===== src/rtl/lutram_bist_ctrl.sv =====
// BIST sequencer for one 64x1 dual-port LUTRAM: CLEAR background, WRITE pattern,
// READ both ports (SPO at addr, DPO at ~addr), count mismatches and report the result.
module lutram_bist_ctrl #(
    parameter int ADDR_W = 6,
    parameter int RD_LAT = 0,
    parameter int ERR_W  = 8
) (
    input  logic              clk_i,
    input  logic              rst_ni,
    input  logic              start_i,
    input  logic [1:0]        pattern_i,
    output logic              busy_o,
    output logic              done_o,
    output logic              pass_o,
    output logic [ERR_W-1:0]  err_count_o,
    output logic [ADDR_W-1:0] first_err_addr_o,
    output logic              ram_we_o,
    output logic              ram_d_o,
    output logic [ADDR_W-1:0] ram_a_o,
    output logic [ADDR_W-1:0] ram_dpra_o,
    input  logic              ram_spo_i,
    input  logic              ram_dpo_i
);

    localparam logic [2:0] S_IDLE  = 3'd0;
    localparam logic [2:0] S_CLEAR = 3'd1;
    localparam logic [2:0] S_WRITE = 3'd2;
    localparam logic [2:0] S_READ  = 3'd3;
    localparam logic [2:0] S_DRAIN = 3'd4;
    localparam logic [2:0] S_DONE  = 3'd5;

    localparam int DW = (RD_LAT > 1) ? $clog2(RD_LAT) : 1;
    localparam logic [DW-1:0]     DRAIN_LAST = DW'((RD_LAT > 0) ? RD_LAT - 1 : 0);
    localparam logic [DW-1:0]     DRAIN_ONE  = DW'(1);
    localparam logic [ADDR_W-1:0] ADDR_ONE   = ADDR_W'(1);
    localparam logic [ERR_W-1:0]  ERR_MAX    = '1;

    logic [2:0]        state_q, state_d;
    logic [ADDR_W-1:0] addr_q, addr_d;
    logic [1:0]        pat_q, pat_d;
    logic [DW-1:0]     drain_q, drain_d;
    logic [ERR_W-1:0]  err_q, err_d;
    logic [ADDR_W-1:0] first_q, first_d;
    logic              seen_q, seen_d;
    logic              clrCnt;

    logic              readEn;
    logic              expSpo;
    logic              expDpo;
    logic              cmpVld;
    logic              cmpExpSpo;
    logic              cmpExpDpo;
    logic [ADDR_W-1:0] cmpAddr;
    logic              spoMis;
    logic              dpoMis;
    logic [ERR_W:0]    errSum;

    function automatic logic patBit(input logic [1:0] p, input logic lsb);
        case (p)
            2'b00:   return 1'b0;
            2'b01:   return 1'b1;
            2'b10:   return lsb;
            default: return ~lsb;
        endcase
    endfunction

    always_comb begin
        state_d = state_q;
        addr_d  = addr_q;
        pat_d   = pat_q;
        drain_d = drain_q;
        clrCnt  = 1'b0;
        case (state_q)
            S_IDLE, S_DONE: begin
                if (start_i) begin
                    pat_d   = pattern_i;
                    addr_d  = '0;
                    clrCnt  = 1'b1;
                    state_d = S_CLEAR;
                end
            end
            S_CLEAR: begin
                addr_d = addr_q + ADDR_ONE;
                if (&addr_q) state_d = S_WRITE;
            end
            S_WRITE: begin
                addr_d = addr_q + ADDR_ONE;
                if (&addr_q) state_d = S_READ;
            end
            S_READ: begin
                addr_d = addr_q + ADDR_ONE;
                if (&addr_q) begin
                    drain_d = '0;
                    state_d = (RD_LAT == 0) ? S_DONE : S_DRAIN;
                end
            end
            S_DRAIN: begin
                drain_d = drain_q + DRAIN_ONE;
                if (drain_q == DRAIN_LAST) state_d = S_DONE;
            end
            default: state_d = S_IDLE;
        endcase
    end

    assign readEn = (state_q == S_READ);
    assign expSpo = patBit(pat_q, addr_q[0]);
    assign expDpo = patBit(pat_q, ~addr_q[0]);

    // Expected bits travel alongside the read so they line up with a registered RAM output;
    // the DPO address is always the complement of the SPO address, so only one is carried.
    generate
        if (RD_LAT == 0) begin : g_async
            assign cmpVld    = readEn;
            assign cmpExpSpo = expSpo;
            assign cmpExpDpo = expDpo;
            assign cmpAddr   = addr_q;
        end else begin : g_pipe
            logic [RD_LAT-1:0] vld_q;
            logic [RD_LAT-1:0] spo_q;
            logic [RD_LAT-1:0] dpo_q;
            logic [ADDR_W-1:0] adr_q [RD_LAT];

            always_ff @(posedge clk_i or negedge rst_ni) begin
                if (!rst_ni) begin
                    vld_q <= '0;
                    spo_q <= '0;
                    dpo_q <= '0;
                    for (int i = 0; i < RD_LAT; i++) adr_q[i] <= '0;
                end else begin
                    vld_q[0] <= readEn;
                    spo_q[0] <= expSpo;
                    dpo_q[0] <= expDpo;
                    adr_q[0] <= addr_q;
                    for (int i = 1; i < RD_LAT; i++) begin
                        vld_q[i] <= vld_q[i-1];
                        spo_q[i] <= spo_q[i-1];
                        dpo_q[i] <= dpo_q[i-1];
                        adr_q[i] <= adr_q[i-1];
                    end
                end
            end

            assign cmpVld    = vld_q[RD_LAT-1];
            assign cmpExpSpo = spo_q[RD_LAT-1];
            assign cmpExpDpo = dpo_q[RD_LAT-1];
            assign cmpAddr   = adr_q[RD_LAT-1];
        end
    endgenerate

    assign spoMis = cmpVld & (ram_spo_i ^ cmpExpSpo);
    assign dpoMis = cmpVld & (ram_dpo_i ^ cmpExpDpo);
    assign errSum = {1'b0, err_q} + (ERR_W+1)'(spoMis) + (ERR_W+1)'(dpoMis);

    // At most two are added per cycle, so the carry bit alone flags overflow.
    always_comb begin
        err_d   = errSum[ERR_W] ? ERR_MAX : errSum[ERR_W-1:0];
        first_d = first_q;
        seen_d  = seen_q;
        if (!seen_q && (spoMis || dpoMis)) begin
            first_d = spoMis ? cmpAddr : ~cmpAddr;
            seen_d  = 1'b1;
        end
        if (clrCnt) begin
            err_d   = '0;
            first_d = '0;
            seen_d  = 1'b0;
        end
    end

    always_ff @(posedge clk_i or negedge rst_ni) begin
        if (!rst_ni) begin
            state_q <= S_IDLE;
            addr_q  <= '0;
            pat_q   <= '0;
            drain_q <= '0;
            err_q   <= '0;
            first_q <= '0;
            seen_q  <= 1'b0;
        end else begin
            state_q <= state_d;
            addr_q  <= addr_d;
            pat_q   <= pat_d;
            drain_q <= drain_d;
            err_q   <= err_d;
            first_q <= first_d;
            seen_q  <= seen_d;
        end
    end

    always_comb begin
        busy_o           = (state_q == S_CLEAR) || (state_q == S_WRITE) ||
                           (state_q == S_READ)  || (state_q == S_DRAIN);
        done_o           = (state_q == S_DONE);
        pass_o           = (state_q == S_DONE) && (err_q == '0);
        err_count_o      = err_q;
        first_err_addr_o = first_q;
        ram_we_o         = 1'b0;
        ram_d_o          = 1'b0;
        ram_a_o          = '0;
        ram_dpra_o       = '0;
        case (state_q)
            S_CLEAR: begin
                ram_we_o   = 1'b1;
                ram_d_o    = ~expSpo;
                ram_a_o    = addr_q;
                ram_dpra_o = addr_q;
            end
            S_WRITE: begin
                ram_we_o   = 1'b1;
                ram_d_o    = expSpo;
                ram_a_o    = addr_q;
                ram_dpra_o = addr_q;
            end
            S_READ: begin
                ram_a_o    = addr_q;
                ram_dpra_o = ~addr_q;
            end
            default: ;
        endcase
    end

endmodule


===== config.mk =====
export PLATFORM = asap7
export DESIGN_NAME = lutram_bist_ctrl
export DESIGN_NICKNAME = d
export VERILOG_FILES = /design/src/rtl/lutram_bist_ctrl.sv
export SDC_FILE = /design/constraint.sdc
export NUM_CORES = 1
export LEC_CHECK = 0
export ABC_AREA = 1
export BUFFER_PORTS_ARGS = -buffer_cell BUFx2_ASAP7_75t_R
export CORE_UTILIZATION = 55
export CORNER = TC
export CTS_BUF_LIST = BUFx4_ASAP7_75t_R
export DETAILED_ROUTE_END_ITERATION = 16
export MAX_ROUTING_LAYER = M5
export PLACE_DENSITY = 0.87
export SETUP_SLACK_MARGIN = 30.0
export SLEW_MARGIN = 10
export SYNTH_ARGS = -nofsm -noshare
export SYNTH_HDL_FRONTEND = slang
export SYNTH_SLANG_ARGS = --single-unit

===== constraint.sdc =====
# times in ps, capacitances in fF
create_clock -name clk_i -period 1030 [get_ports clk_i]
set_input_delay 0 -clock clk_i [delete_from_list [all_inputs] [get_ports clk_i]]
set_output_delay 0 -clock clk_i [all_outputs]
set_load 2 [all_outputs]

Yosys cells after proc, flatten, opt, wreduce, memory -nomap -nowiden --
Cells that the tools add are included.
Word-level totals: register bits 27, logic and storage cells 76, input bits 7, output and inout bits 31
Cells by class: equality and inequality tests 12, reduce and logical (&&, ||, !) cells 21, add/subtract/negate cells 4, bitwise operators 7, muxes and demuxes 25
Operator list (count):
- 6-bit 2-to-1 mux | 5
- 6-bit one-hot mux with 2 select lines | 2
- 8-bit 2-to-1 mux | 2
- 3-bit 2-to-1 mux | 5
- 3-bit one-hot mux with 5 select lines | 1
- 8-bit by 1-bit adder with 9-bit output | 1
- 9-bit by 1-bit adder with 9-bit output | 1
- 8-bit logical NOT | 1
- 2-bit inequality test (second input constant) | 4
- 6-bit by 1-bit adder with 6-bit output (second input constant) | 1
- 3-bit by 2-bit equality test with 1-bit output (second input constant) | 2
- 3-bit equality test (second input constant) | 2
- 1-bit 2-to-1 mux | 6
- 6-bit inverter | 1
- 1-bit one-hot mux with 3 select lines | 2
- 2-bit AND reduction | 3
- 6-bit AND reduction | 1
- 2-bit nonzero test | 3
- 5-bit AND reduction | 1
- 1-bit logical OR | 4
- 1-bit one-hot mux with 2 select lines | 2
- 2-bit OR reduction | 2
- 3-bit by 1-bit equality test with 1-bit output (second input constant) | 1
- 3-bit logical NOT | 1
- 11 further kinds | 15

Depth between registers and ports, before layout --
Gate-level depths: netlist of the first run.
depth after elaboration 8, gate-level depth with buffers 16

Worst setup path after synthesis of the first run --
Ideal clock, no wire load.
path type register -> register, from reg addr_q[0], to reg err_q[0], in the netlist err_count_o[0], data required time 1021.9 ps, library setup time 8.1 ps, stages on the path, launching flop included 14, path buffers 0, setup slack 623.3 ps, data arrival time 398.7 ps, cell sequence DFFASRHQNx1 NOR2x2 XOR2x2 NAND2x2 NAND2x1 FAx1 NAND2x1 NOR2x1 NAND2x1 NOR2x1 NAND2x1 NOR2x1 NAND2x1 AOI21x1
On the way: word-level cells in the longest chain between the ends 8, elaborated cells between the ends (all ways) 11
RTL lines:
- start, declared | RTL line 39 | logic [ADDR_W-1:0] addr_q, addr_d;
- start signal, assigned | RTL line 181 | addr_q <= addr_d;
- 1-bit inverter | RTL line 63, 107
- 1-bit one-hot mux with 3 select lines | RTL line 59 | case (p)
- 1-bit XOR | RTL line 150 | assign spoMis = cmpVld & (ram_spo_i ^ cmpExpSpo);
- 1-bit AND | RTL line 150
- 8-bit by 1-bit adder with 9-bit output | RTL line 152 | assign errSum = {1'b0, err_q} + (ERR_W+1)'(spoMis) + (ERR_W+1)'(dpoMis);
- 9-bit by 1-bit adder with 9-bit output * | RTL line 152
- 8-bit 2-to-1 mux * | RTL line 156 | err_d = errSum[ERR_W] ? ERR_MAX : errSum[ERR_W-1:0];
- 8-bit 2-to-1 mux * | RTL line 163 | if (clrCnt) begin
- via err_d[0] | RTL line 42 | logic [ERR_W-1:0] err_q, err_d;
- end signal, assigned | RTL line 184 | err_q <= err_d;
- end, declared | RTL line 42
The timed path passes the listed nets; every way through them passes the cells marked *. A chain may end at the register's enable or synchronous reset.

Worst setup path in the final report of the first run --
from reg state_q[2], to reg err_q[3], in the netlist err_count_o[3]
On the way: word-level cells in the longest chain between the ends 6, elaborated cells between the ends (all ways) 11
RTL lines:
- start, declared | RTL line 38 | logic [2:0] state_q, state_d;
- start signal, assigned | RTL line 180 | state_q <= state_d;
- 3-bit by 2-bit equality test with 1-bit output | RTL line 105 | assign readEn = (state_q == S_READ);
- 1-bit AND | RTL line 150
- 8-bit by 1-bit adder with 9-bit output | RTL line 152
- 9-bit by 1-bit adder with 9-bit output | RTL line 152
- 8-bit 2-to-1 mux | RTL line 156
- 8-bit 2-to-1 mux * | RTL line 163
- via err_d[3] | RTL line 42
Marked as above.

==> results.md, run 1 <==
- CP endpoint: err_count_o[3]
- Worst r2r src: state_q[2]
- Die area: 86.2 sq um
- Critical path depth in cells: 13
- Buf/Inv on CP: 1
- M3 routed WL: 274 microns
- Outcome: finished clean
- Final Hold Fails: 0
- Crit start category: flip-flop
- Ant. Diodes: 0
- Area of the core: 50.8 sq um
- Crit path launch: state_q[2]
- Vias per Instance: 6.14
- I/O pin cnt: 38
- Routed wire length: 544 microns
- Clock Skews: 3.27 ps
- Actual slew at the worst max-slew pin: 155 ps
- Worst IR drop on VDD: 1.64 mV
- First-pass GRT wire length: 911 microns
- Flops & latches, synth: 27
- Number of global-route vias before repair: 2034
- DR top layer: M5
- Initial Utilization: 0.575
- Initial DRC Count: 51
- Simple-gate share of the synthesized area: 0.291
- Synth Instances: 223
- Asr flop ratio synth: 1.00
- TritonCTS clock tree: done
- Slew headroom: 0.517
- Routed wl M4: 47 microns
- Site Rows: 26
- Post-CTS setup buffer count: 0
- Gr usage total: 0.105
- R2r setup slk: 546 ps
- DRC: 0
- Routed len/inst: 1.57 microns
- Worst Path Arrival: 533 ps
- Root Buffer: BUFx4
- WS Path Type: reg -> reg
- Total negative slack: 0 ps
- Synth Area per Inst: 0.131 sq um
- R2R cell count: 13
- Most frequent cell on the critical path: NAND2x1
- DP Cell Count: 332
- TritonCTS buffer count: 3
- Synth cell types: 28
- M2 Wirelength: 206 microns
- Latest clock arrival within the worst-skew pair: 55 ps
- Port Buffers: 37
- XOR/XNOR share of the synthesized area: 0.0495
- Drt pass-1 iters: 3
- RR Endpoint: err_count_o[3]
- Hold WS: 6.45 ps
- Gpl congestion: 0.588
- Global route overflow: 0
- Adder-Cell Fraction of Synth Area: 0.00699
- Worst min-delay path category: in -> async
- Sequential area share after synthesis: 0.351
- Post-DP HPWL: 414 microns
- Final Cell Area: 34.9 sq um
- CP endpoint kind: flip-flop
- Power Dens Cells: 6940 nW/um^2
- Top Family by Delay on Critical Path: simple AND/OR/NAND/NOR gates
- Main combinational cell family by area after synthesis: simple AND/OR/NAND/NOR gates
- CP max-delay cell: DFFASRHQNx1
- Synth-to-Final Area Change: 19.6%
- Compound-Gate Fraction of Synth Area: 0.212
- Layout Utilization: 0.687
- Cells along the critical path: AND2x4, INVx2, AOI21x1, NAND2x1, FAx1, NAND2x1, NOR2x1, NAND2x1, NOR2x1, NAND2x1, NOR2x1, NAND2x1, AOI21x1
- Worst-path clk slew: 28 ps
- Critical Path RT: 1079 ps
- Die Wd: 9.28 microns
- Final slew viol count: 0
- Die Y-Extent: 9.28 microns
- Largest net degree at the start of global routing: 28
- Leak: 0.0244 uW
- CTS max path bufs: 2
- Main synth FF type: DFFASRHQNx1
- Max stage delay on crit path: 120 ps
- DRT antenna net count: 0
- Fraction of layout cells with a size suffix above 1: 0.278
- Nets: 304
- Ys Warns: 1
- RSZ-0062 raised after global routing: no
- Mapped Area: 29.2 sq um
- Crit-path max FO: 20
- Final Non-Filler Cells: 347
- Period minus WS final: 484 ps
- Final worst-path cycle share: 0.470
- Placed Area: 33.7 sq um
- Max Cap Viol: 0
- Fmax: 2070 MHz
- Clock sink total: 27
- Final setup fails: 0
- Vias: 2131
- H-tree levels: 1
timing repair:
item | in CTS | in global routing
hold buffers | 11 | 0
endpoints found under the hold margin | 38 | 0
resized for setup | 0 | 0
power by group:
| group | internal (uW) | switching, uW | leakage (uW) |
|---|---|---|---|
| Sequential | 44.4 | 15.9 | 0.00442 |
| Clock | 7.04 | 9.10 | 0.000477 |
| Combinational | 67.2 | 98.6 | 0.0195 |
worst register-to-register path, delay by kind of cell (launching register included):
kind,cells,stage delay [ps]
AO/OA/AOI/OAI,2,52
adder cells (fa/ha/maj),1,33
buffers and inverters,1,14
flip-flops,1,120
AND/OR/NAND/NOR,9,259
state kept, by name, indices dropped and copies added, names as in the netlist:
signal and cells:
state_q 3, err_count_o 8, pat_q 2, seen_q 1, drain_q 1, first_err_addr_o 6, addr_q 6
logic make-up (layout without fill, tap and decap cells):
family	count (synthesis)	in the layout
and+or+nand+nor	87	87
AOI/OAI and AO/OA	57	57
buffers and inverters	41	87
DFF	27	27
xor gates and xnor gates	9	9
adders and majority gates	1	1
other	1	27
placed cells by master (no fill, tap or decap):
cell         count
AND2x4           3
AND3x1          14
AND4x1           2
AO21x1          13
AOI21x1         22
BUFx2           48
BUFx4            4
DFFASRHQNx1     27
FAx1             1
INVx1           28
INVx2            4
INVx3            1
INVx4            1
INVx5            1
NAND2x1         33
NAND2x2          2
NAND3x1          6
NOR2x1          17
NOR2x2           2
OA21x2           5
OAI21x1         17
OR2x2            2
OR3x1            5
OR4x1            1
TIEHIx1         27
XNOR2x2          1
XOR2x2           8
stage by stage:
| stage | setup slack [ps] | total power [uW] |
|---|---|---|
| 3_3_place_gp | 563 | 223 |
| 2_1_floorplan | 623 | 200 |
| 4_1_cts | 546 | 243 |
| 5_1_grt | 525 | 253 |
| 6_report | 546 | 242 |
| 3_5_place_dp | 554 | 224 |
cells in the mapped netlist, drive strengths merged (5+ instances only):
| library cell | n | share of area |
|---|---|---|
| OA21 | 5 | 0.017 |
| NAND2 | 35 | 0.11 |
| DFFASRHQN | 27 | 0.35 |
| BUF | 6 | 0.029 |
| INV | 35 | 0.059 |
| OAI21 | 17 | 0.068 |
| NOR2 | 19 | 0.061 |
| NAND3 | 6 | 0.033 |
| AOI21 | 22 | 0.088 |
| AND3 | 14 | 0.042 |
| OR3 | 5 | 0.015 |
| AO21 | 13 | 0.039 |
| XOR2 | 8 | 0.044 |
worst min path at each step:
stage | endpoint | startpoint | slack, ps
global placement | addr_q[5] | rst_ni | 23
global route | state_q[2] | rst_ni | 10
CTS | addr_q[4] | rst_ni | 7
detailed placement | addr_q[4] | rst_ni | 24
finish | addr_q[4] | rst_ni | 6
floorplan | addr_q[0] | rst_ni | -21
area by class of cell:
cell class                 count  area (sq um)
fill                         320          15.9
sequential                    27          10.2
clock buffer                   4         0.408
tap                           52          1.52
timing repair buffer          48          3.50
inverter                      35          1.72
tie                           27          1.18
multi-input combinational    154          16.3
metal layers:
metal / global-route usage / vias up
M3: 0.167 / 130
M5: 0.0242 / 0
M4: 0.0137 / 22
M2: 0.186 / 1150
M7: - / -
M6: - / 0
M1: - / 829
(Power assumes the default switching activity.)
==> run 2: changes to the inputs <==
Clock period 1030 ps to 490 ps, I/O delays scaled along.
==> run 2 against run 1 <==
Net effect: register-to-register slack worse by 490 ps; via count up 0.61%; final area up 0.63%; first-iteration DRC count down 27%.
==> results.md, run 2 (same netlist as run 1, synthesis figures left out) <==
- Port Buffers: 37 (unchanged)
- Largest net degree at the start of global routing: 28 (unchanged)
- Final worst-path cycle share: 0.889 (+0.419)
- DRC: 0 (unchanged)
- Initial Utilization: 0.575 (unchanged)
- Critical path depth in cells: 13 (unchanged)
- Post-CTS setup buffer count: 0 (unchanged)
- Gr usage total: 0.106 (+0.000720)
- Worst min-delay path category: in -> reg
- Outcome: finished clean
- Clock Skews: 2.93 ps (-0.337 ps)
- CP endpoint kind: flip-flop
- Number of flip-flops in the largest register: 8 (unchanged)
- Initial DRC Count: 37 (-27%)
- Post-DP HPWL: 425 microns (+2.9%)
- Commonest non-fill, non-tap cell in the layout: BUFx2
- CTS max path bufs: 2 (unchanged)
- Vias per Instance: 6.13 (-0.25%)
- Top Family by Delay on Critical Path: simple AND/OR/NAND/NOR gates
- Total negative slack: 0 ps (unchanged)
- Global route overflow: 0 (unchanged)
- Actual slew at the worst max-slew pin: 121 ps (-33.8 ps)
- Latest clock arrival within the worst-skew pair: 55 ps (about the same)
- RSZ-0062 raised after global routing: no
- Routed wire length: 533 microns (-2.0%)
- Synth-to-Final Area Change: 20.3%
- R2R cell count: 13 (unchanged)
- Crit-path max FO: 9 (-55%)
- Buf/Inv on CP: 0 (-1)
- R2r setup slk: 54 ps (-492 ps)
- Max Cap Viol: 0 (unchanged)
- Hold Buf Count CTS: 11 (unchanged)
- Crit start category: flip-flop
- Power Dens Cells: 14500 nW/um^2 (+110%)
- CP max-delay cell: DFFASRHQNx1
- First-pass GRT wire length: 916 microns (+0.55%)
- Worst IR drop on VDD: 2.99 mV (+82%)
- RR Endpoint: err_count_o[0]
- H-tree levels: 1 (unchanged)
- Site Rows: 26 (unchanged)
- Number of global-route vias before repair: 2045 (+0.54%)
- Critical Path RT: 540 ps (-539 ps)
- Final setup fails: 0 (unchanged)
- Crit path launch: addr_q[0]
- Routed len/inst: 1.52 microns (-2.9%)
- Worst r2r src: addr_q[0]
- DRT antenna net count: 0 (unchanged)
- I/O pin cnt: 38 (unchanged)
- Worst hold path startpoint: ram_spo_i
- Drt pass-1 iters: 4 (+1)
- Clock sink total: 27 (unchanged)
- Most frequent cell on the critical path: NAND2x1
- Final Hold Fails: 0 (unchanged)
- Root Buffer: BUFx4
- Fmax: 2290 MHz (+11%)
- Gpl congestion: 0.585 (-0.43%)
- Die Wd: 9.28 microns (unchanged)
- Commonest cells after routing, fill and taps aside: BUFx2 (48), NAND2x1 (33), INVx1 (28), DFFASRHQNx1 (27), TIEHIx1 (27)
- Slew headroom: 0.622 (+0.106)
- TritonCTS buffer count: 3 (unchanged)
- Period minus WS final: 436 ps (-48.4 ps)
- Final slew viol count: 0 (unchanged)
- TritonCTS clock tree: done
- Nets: 307 (+0.99%)
- Die Y-Extent: 9.28 microns (unchanged)
- Area of the core: 50.8 sq um (unchanged)
- Placed Area: 34.0 sq um (+0.78%)
- Ant. Diodes: 0 (unchanged)
- Vias: 2144 (+0.61%)
- Die area: 86.2 sq um (unchanged)
- Cells along the critical path: NOR2x2, XOR2x2, NAND2x2, NAND2x1, FAx1, NAND2x1, NOR2x1, NAND2x1, NOR2x1, NAND2x1, NOR2x1, NAND2x1, AOI21x1
- PostCTS Resize Cnt: 0 (unchanged)
- Max stage delay on crit path: 92 ps (-28 ps)
- Worst-path clk slew: 30 ps (+2 ps)
- Leak: 0.0247 uW (+1.3%)
- WS Path Type: reg -> reg
- Fraction of layout cells with a size suffix above 1: 0.285 (+0.00727)
- Final Cell Area: 35.1 sq um (+0.63%)
- CP endpoint: err_count_o[0]
- Worst Path Arrival: 486 ps (-47 ps)
## run 2: cell count changes in the layout (fill, tap and decap cells not counted), sizes merged
cell | previous run | this run
BUF | 52 | 54
INV | 35 | 36
## run 2: through the flow
stage / util / cells / power [uW] / hold WS (ps) / worst slack, ps
finish: 0.691 / 350 / 510 / 1.76 / 54.2
global route: 0.691 / 350 / 532 / 7.67 / 30.9
CTS: 0.691 / 350 / 512 / 3.87 / 53.2
detailed placement: 0.668 / 335 / 477 / 23.4 / 59.2
global placement: 0.668 / 335 / 473 / 23.5 / 68.4
floorplan: - / 249 / 421 / -21.2 / 83.3
## run 2: cell type report
cell class                 count  area [sq um]
tie                           27          1.18
clock buffer                   3         0.306
multi-input combinational    154          16.3
clock inverter                 1        0.0583
fill                         292          15.7
tap                           52          1.52
inverter                      35          1.72
sequential                    27          10.2
timing repair buffer          51          3.76
## run 2: where the power goes
group / leakage [uW] / internal, uW / total, uW / switching (uW)
Combinational: 0.0198 / 145 / 360 / 214
Sequential: 0.00442 / 93.3 / 119 / 26.0
Clock: 0.000409 / 11.8 / 31.6 / 19.9
Total: 0.0247 / 250 / 510 / 260
## run 2: how the worst min path moves through the flow
stage | to | cells after the start
5_1_grt | addr_q[4] | 4
4_1_cts | err_count_o[0] | 6
2_1_floorplan | addr_q[0] | 0
3_5_place_dp | addr_q[4] | 1
6_report | err_count_o[0] | 6
3_3_place_gp | addr_q[5] | 1
## run 2: layer usage
| metal | vias to the layer above | wire length [microns] | GRT usage |
|---|---|---|---|
| M5 | 0 | 21 | 0.0311 |
| M4 | 24 | 39 | 0.0113 |
| M2 | 1154 | 207 | 0.194 |
| M3 | 131 | 266 | 0.160 |
| M7 | - | 0 | - |
| M1 | 835 | - | - |
| M6 | 0 | 0 | - |
## run 2: worst min-delay path: cells and delay by family
kind                       cells  cell delay (ps)
AOI/OAI and AO/OA              2               22
and+or+nand+nor                1               12
buffers and inverters          2               27
adders and majority gates      1               14
==> run 3: changes to the inputs <==
Settings changed: ABC_AREA 1 to not set, PLACE_DENSITY 0.87 to 0.88.
==> run 3 against run 2 <==
Net effect: hold slack improved by 2.6 ps; via count decreased by 1.8%; utilization increased by 1.1 points; final area decreased by 5.2%; clock skew increased by 0.19 ps; synthesized area decreased by 5.9%; critical path type unchanged; highest routed layer unchanged.
==> results.md, run 3 <==
- Power Dens Cells: 12900 nW/um^2 (-11%)
- Worst r2r src: pat_q[0]
- PostCTS Resize Cnt: 0 (unchanged)
- Post-CTS setup buffer count: 0 (unchanged)
- FF+latch area: 10.2 sq um (unchanged)
- Max stage delay on crit path: 83 ps (-8 ps)
- DRT antenna net count: 0 (unchanged)
- Global route overflow: 0 (unchanged)
- M2 Wirelength: 179 microns (-14%)
- M3 routed WL: 274 microns (+3.0%)
- Worst IR drop on VDD: 2.83 mV (-5.4%)
- Number of flip-flops in the largest register: 8 (unchanged)
- Sw Pwr: 184 uW (-29%)
- Crit-path max FO: 8 (-1)
- Gr usage total: 0.110 (+0.00396)
- Initial Utilization: 0.580 (+0.00508)
- Site Rows: 25 (-3.8%)
- Comb power frac: 0.621 (-0.083)
- Asr flop ratio synth: 1.00 (unchanged)
- TritonCTS buffer count: 3 (unchanged)
- Clock share of power: 0.075 (+0.013)
- Initial DRC Count: 57 (+54%)
- Worst Path Arrival: 458 ps (-28 ps)
- Mapped Area: 27.5 sq um (-5.9%)
- Top cell type's share of synthesized area: 0.373 (+0.0220)
- Crit path launch: pat_q[0]
- TritonCTS clock tree: done
- Post-DP HPWL: 384 microns (-9.7%)
- I/O pin cnt: 38 (unchanged)
- Port Buffers: 37 (unchanged)
- Ant. Diodes: 0 (unchanged)
- Worst-path clk slew: 29 ps (about the same)
- Most instantiated cells after synthesis: INVx1 (28), DFFASRHQNx1 (27), AND3x1 (19)
- CTS max path bufs: 2 (unchanged)
- CP endpoint kind: flip-flop
- CP max-delay cell: DFFASRHQNx1
- Buf/Inv on CP: 1 (+1)
- Routed wire length: 523 microns (-1.9%)
- Number of global-route vias before repair: 1997 (-2.3%)
- RSZ-0062 raised after global routing: no
- Synth Instances: 201 (-9.9%)
- Crit start category: flip-flop
- Total power: 430 uW (-16%)
- Sequential share of power: 0.304 (+0.070)
- Fmax: 2400 MHz (+4.7%)
- Synth cell types: 33 (+18%)
- Area of the core: 47.4 sq um (-6.7%)
- Cells along the critical path: XNOR2x1, XOR2x2, NAND2x1, FAx1, INVx1, OR5x1, OR3x1, NOR2x1, OA21x2
- Clock Skews: 3.11 ps (+0.186 ps)
- Latest clock arrival within the worst-skew pair: 55 ps (about the same)
- Root Buffer: BUFx4
- Drt pass-1 iters: 4 (unchanged)
- Total negative slack: 0 ps (unchanged)
- Die Wd: 9.07 microns (-2.3%)
- Leak: 0.0240 uW (-2.7%)
- Switching Share: 0.427 (-0.0828)
- Gpl congestion: 0.552 (-5.6%)
- Synth-to-Final Area Change: 21.2%
- Outcome: finished clean
- Commonest non-fill, non-tap cell in the layout: BUFx2
- Clock sink total: 27 (unchanged)
- Most frequent cell after synthesis: INVx1
- Die area: 82.2 sq um (-4.6%)
- Final Non-Filler Cells: 321 (-8.3%)
- Hold Buf Count CTS: 10 (-1)
- First-pass GRT wire length: 886 microns (-3.3%)
- Max Cap Viol: 0 (unchanged)
- Top cell type by total area after synthesis: DFFASRHQNx1
- Cell internal pwr: 246 uW (-1.6%)
- Largest net degree at the start of global routing: 28 (unchanged)
- Actual slew at the worst max-slew pin: 131 ps (+9.89 ps)
- WS Path Type: reg -> reg
- Routed len/inst: 1.63 microns (+7.0%)
- Main synth FF type: DFFASRHQNx1
- Flops & latches, synth: 27 (unchanged)
- Sequential area share after synthesis: 0.373 (+0.0220)
- Area of the multi-input gates: 15.1 sq um (-7.3%)
- Critical Path RT: 532 ps (-9 ps)
- Top post-synthesis cells by area: DFFASRHQNx1 (37%), XNOR2x2 (6.4%), AND3x1 (6.1%)
- Synth Area per Inst: 0.137 sq um (+4.4%)
- Worst min-delay path category: in -> async
- Final Cell Area: 33.3 sq um (-5.2%)
- Commonest cells after routing, fill and taps aside: BUFx2 (47), INVx1 (28), DFFASRHQNx1 (27), TIEHIx1 (27), AND3x1 (19)
- Ys Warns: 1 (unchanged)
- Slew headroom: 0.591 (-0.0309)
- Placed Area: 32.2 sq um (-5.2%)
- Fraction of layout cells with a size suffix above 1: 0.380 (+0.0948)
- Final worst-path cycle share: 0.850 (-0.0396)
- Final setup fails: 0 (unchanged)
- Final Hold Fails: 0 (unchanged)
- Layout fillers: 264 (-9.6%)
- Final slew viol count: 0 (unchanged)
- H-tree levels: 1 (unchanged)
- DRC: 0 (unchanged)
- Period minus WS final: 416 ps (-19.4 ps)
- Nets: 280 (-8.8%)
- Routed wl M4: 53 microns (+36%)
- Top Family by Delay on Critical Path: simple AND/OR/NAND/NOR gates
- DP Cell Count: 307 (-8.4%)
- Die Y-Extent: 9.07 microns (-2.3%)
- Vias per Instance: 6.56 (+7.1%)
- Vias: 2106 (-1.8%)
==> run 3: changes by cell type after synthesis, moves of 7 or more <==
cell,before,now
XNOR2x2,1,11
NAND2x1,33,11
NOR2x1,17,6
OA211x2,0,10
AOI211x1,0,7
OAI21x1,17,2
AOI21x1,22,2
==> run 3: power by group through the flow <==
stage | logic (uW) | registers, uW | clock network (uW)
finish | 267 | 131 | 32.0
global route | 281 | 133 | 33.6
CTS | 268 | 130 | 32.1
detailed placement | 265 | 132 | 0
global placement | 261 | 132 | 0
floorplan | 215 | 125 | 0
==> run 3: layout make-up <==
class | instances | area share
clock buffer | 3 | 0.00919
clock inverter | 1 | 0.00175
inverter | 28 | 0.0368
multi-input combinational | 135 | 0.455
sequential | 27 | 0.307
tap | 50 | 0.0438
tie | 27 | 0.0355
timing repair buffer | 50 | 0.111
==> run 3: cells by family (layout without fill, tap and decap cells) <==
group                    count (synthesis)  count (layout)  synth area share
flip-flops                              27              27             0.373
buffers and inverters                   38              82            0.0743
AO/OA/AOI/OAI                           48              48             0.202
other                                    1              27           0.00159
adder cells (fa/ha/maj)                  1               1           0.00743
AND/OR/NAND/NOR                         69              69             0.242
XOR/XNOR                                17              17            0.0998
==> run 3: worst paths after layout <==
| kind | depth (start not counted) | slack [ps] | end |
|---|---|---|---|
| setup reg to reg | 9 | 74 | err_count_o[5] |
| setup / recovery | 9 | 74 | err_count_o[5] |
| min in group clk_i | 6 | 9 | state_q[0] |
| hold / removal | 4 | 4 | addr_q[1] |
| max in group asynchronous | 4 | 455 | err_count_o[7] |
| hold reg to reg | 1 | 63 | first_err_addr_o[5] |
==> run 3: metrics by stage <==
step	util	worst slack, ps	hold WS [ps]
6_report	0.703	73.6	4.39
3_3_place_gp	0.680	85.3	23.7
2_1_floorplan	-	78.3	-21.2
5_1_grt	0.703	55.1	8.76
3_5_place_dp	0.680	76.1	24.1
4_1_cts	0.703	72.5	7.15
==> run 3: worst min-delay path, delay by kind of cell <==
| family | cells | cell delay [ps] |
|---|---|---|
| buffers and inverters | 4 | 100 |
==> run 3: per-layer routing <==
| metal | share of wire | vias to the layer above | global-route usage |
|---|---|---|---|
| M7 | 0 | - | - |
| M6 | 0 | 0 | - |
| M5 | 0.029 | 0 | 0.0195 |
| M4 | 0.10 | 22 | 0.0191 |
| M3 | 0.52 | 152 | 0.184 |
| M2 | 0.34 | 1139 | 0.184 |
| M1 | - | 793 | - |
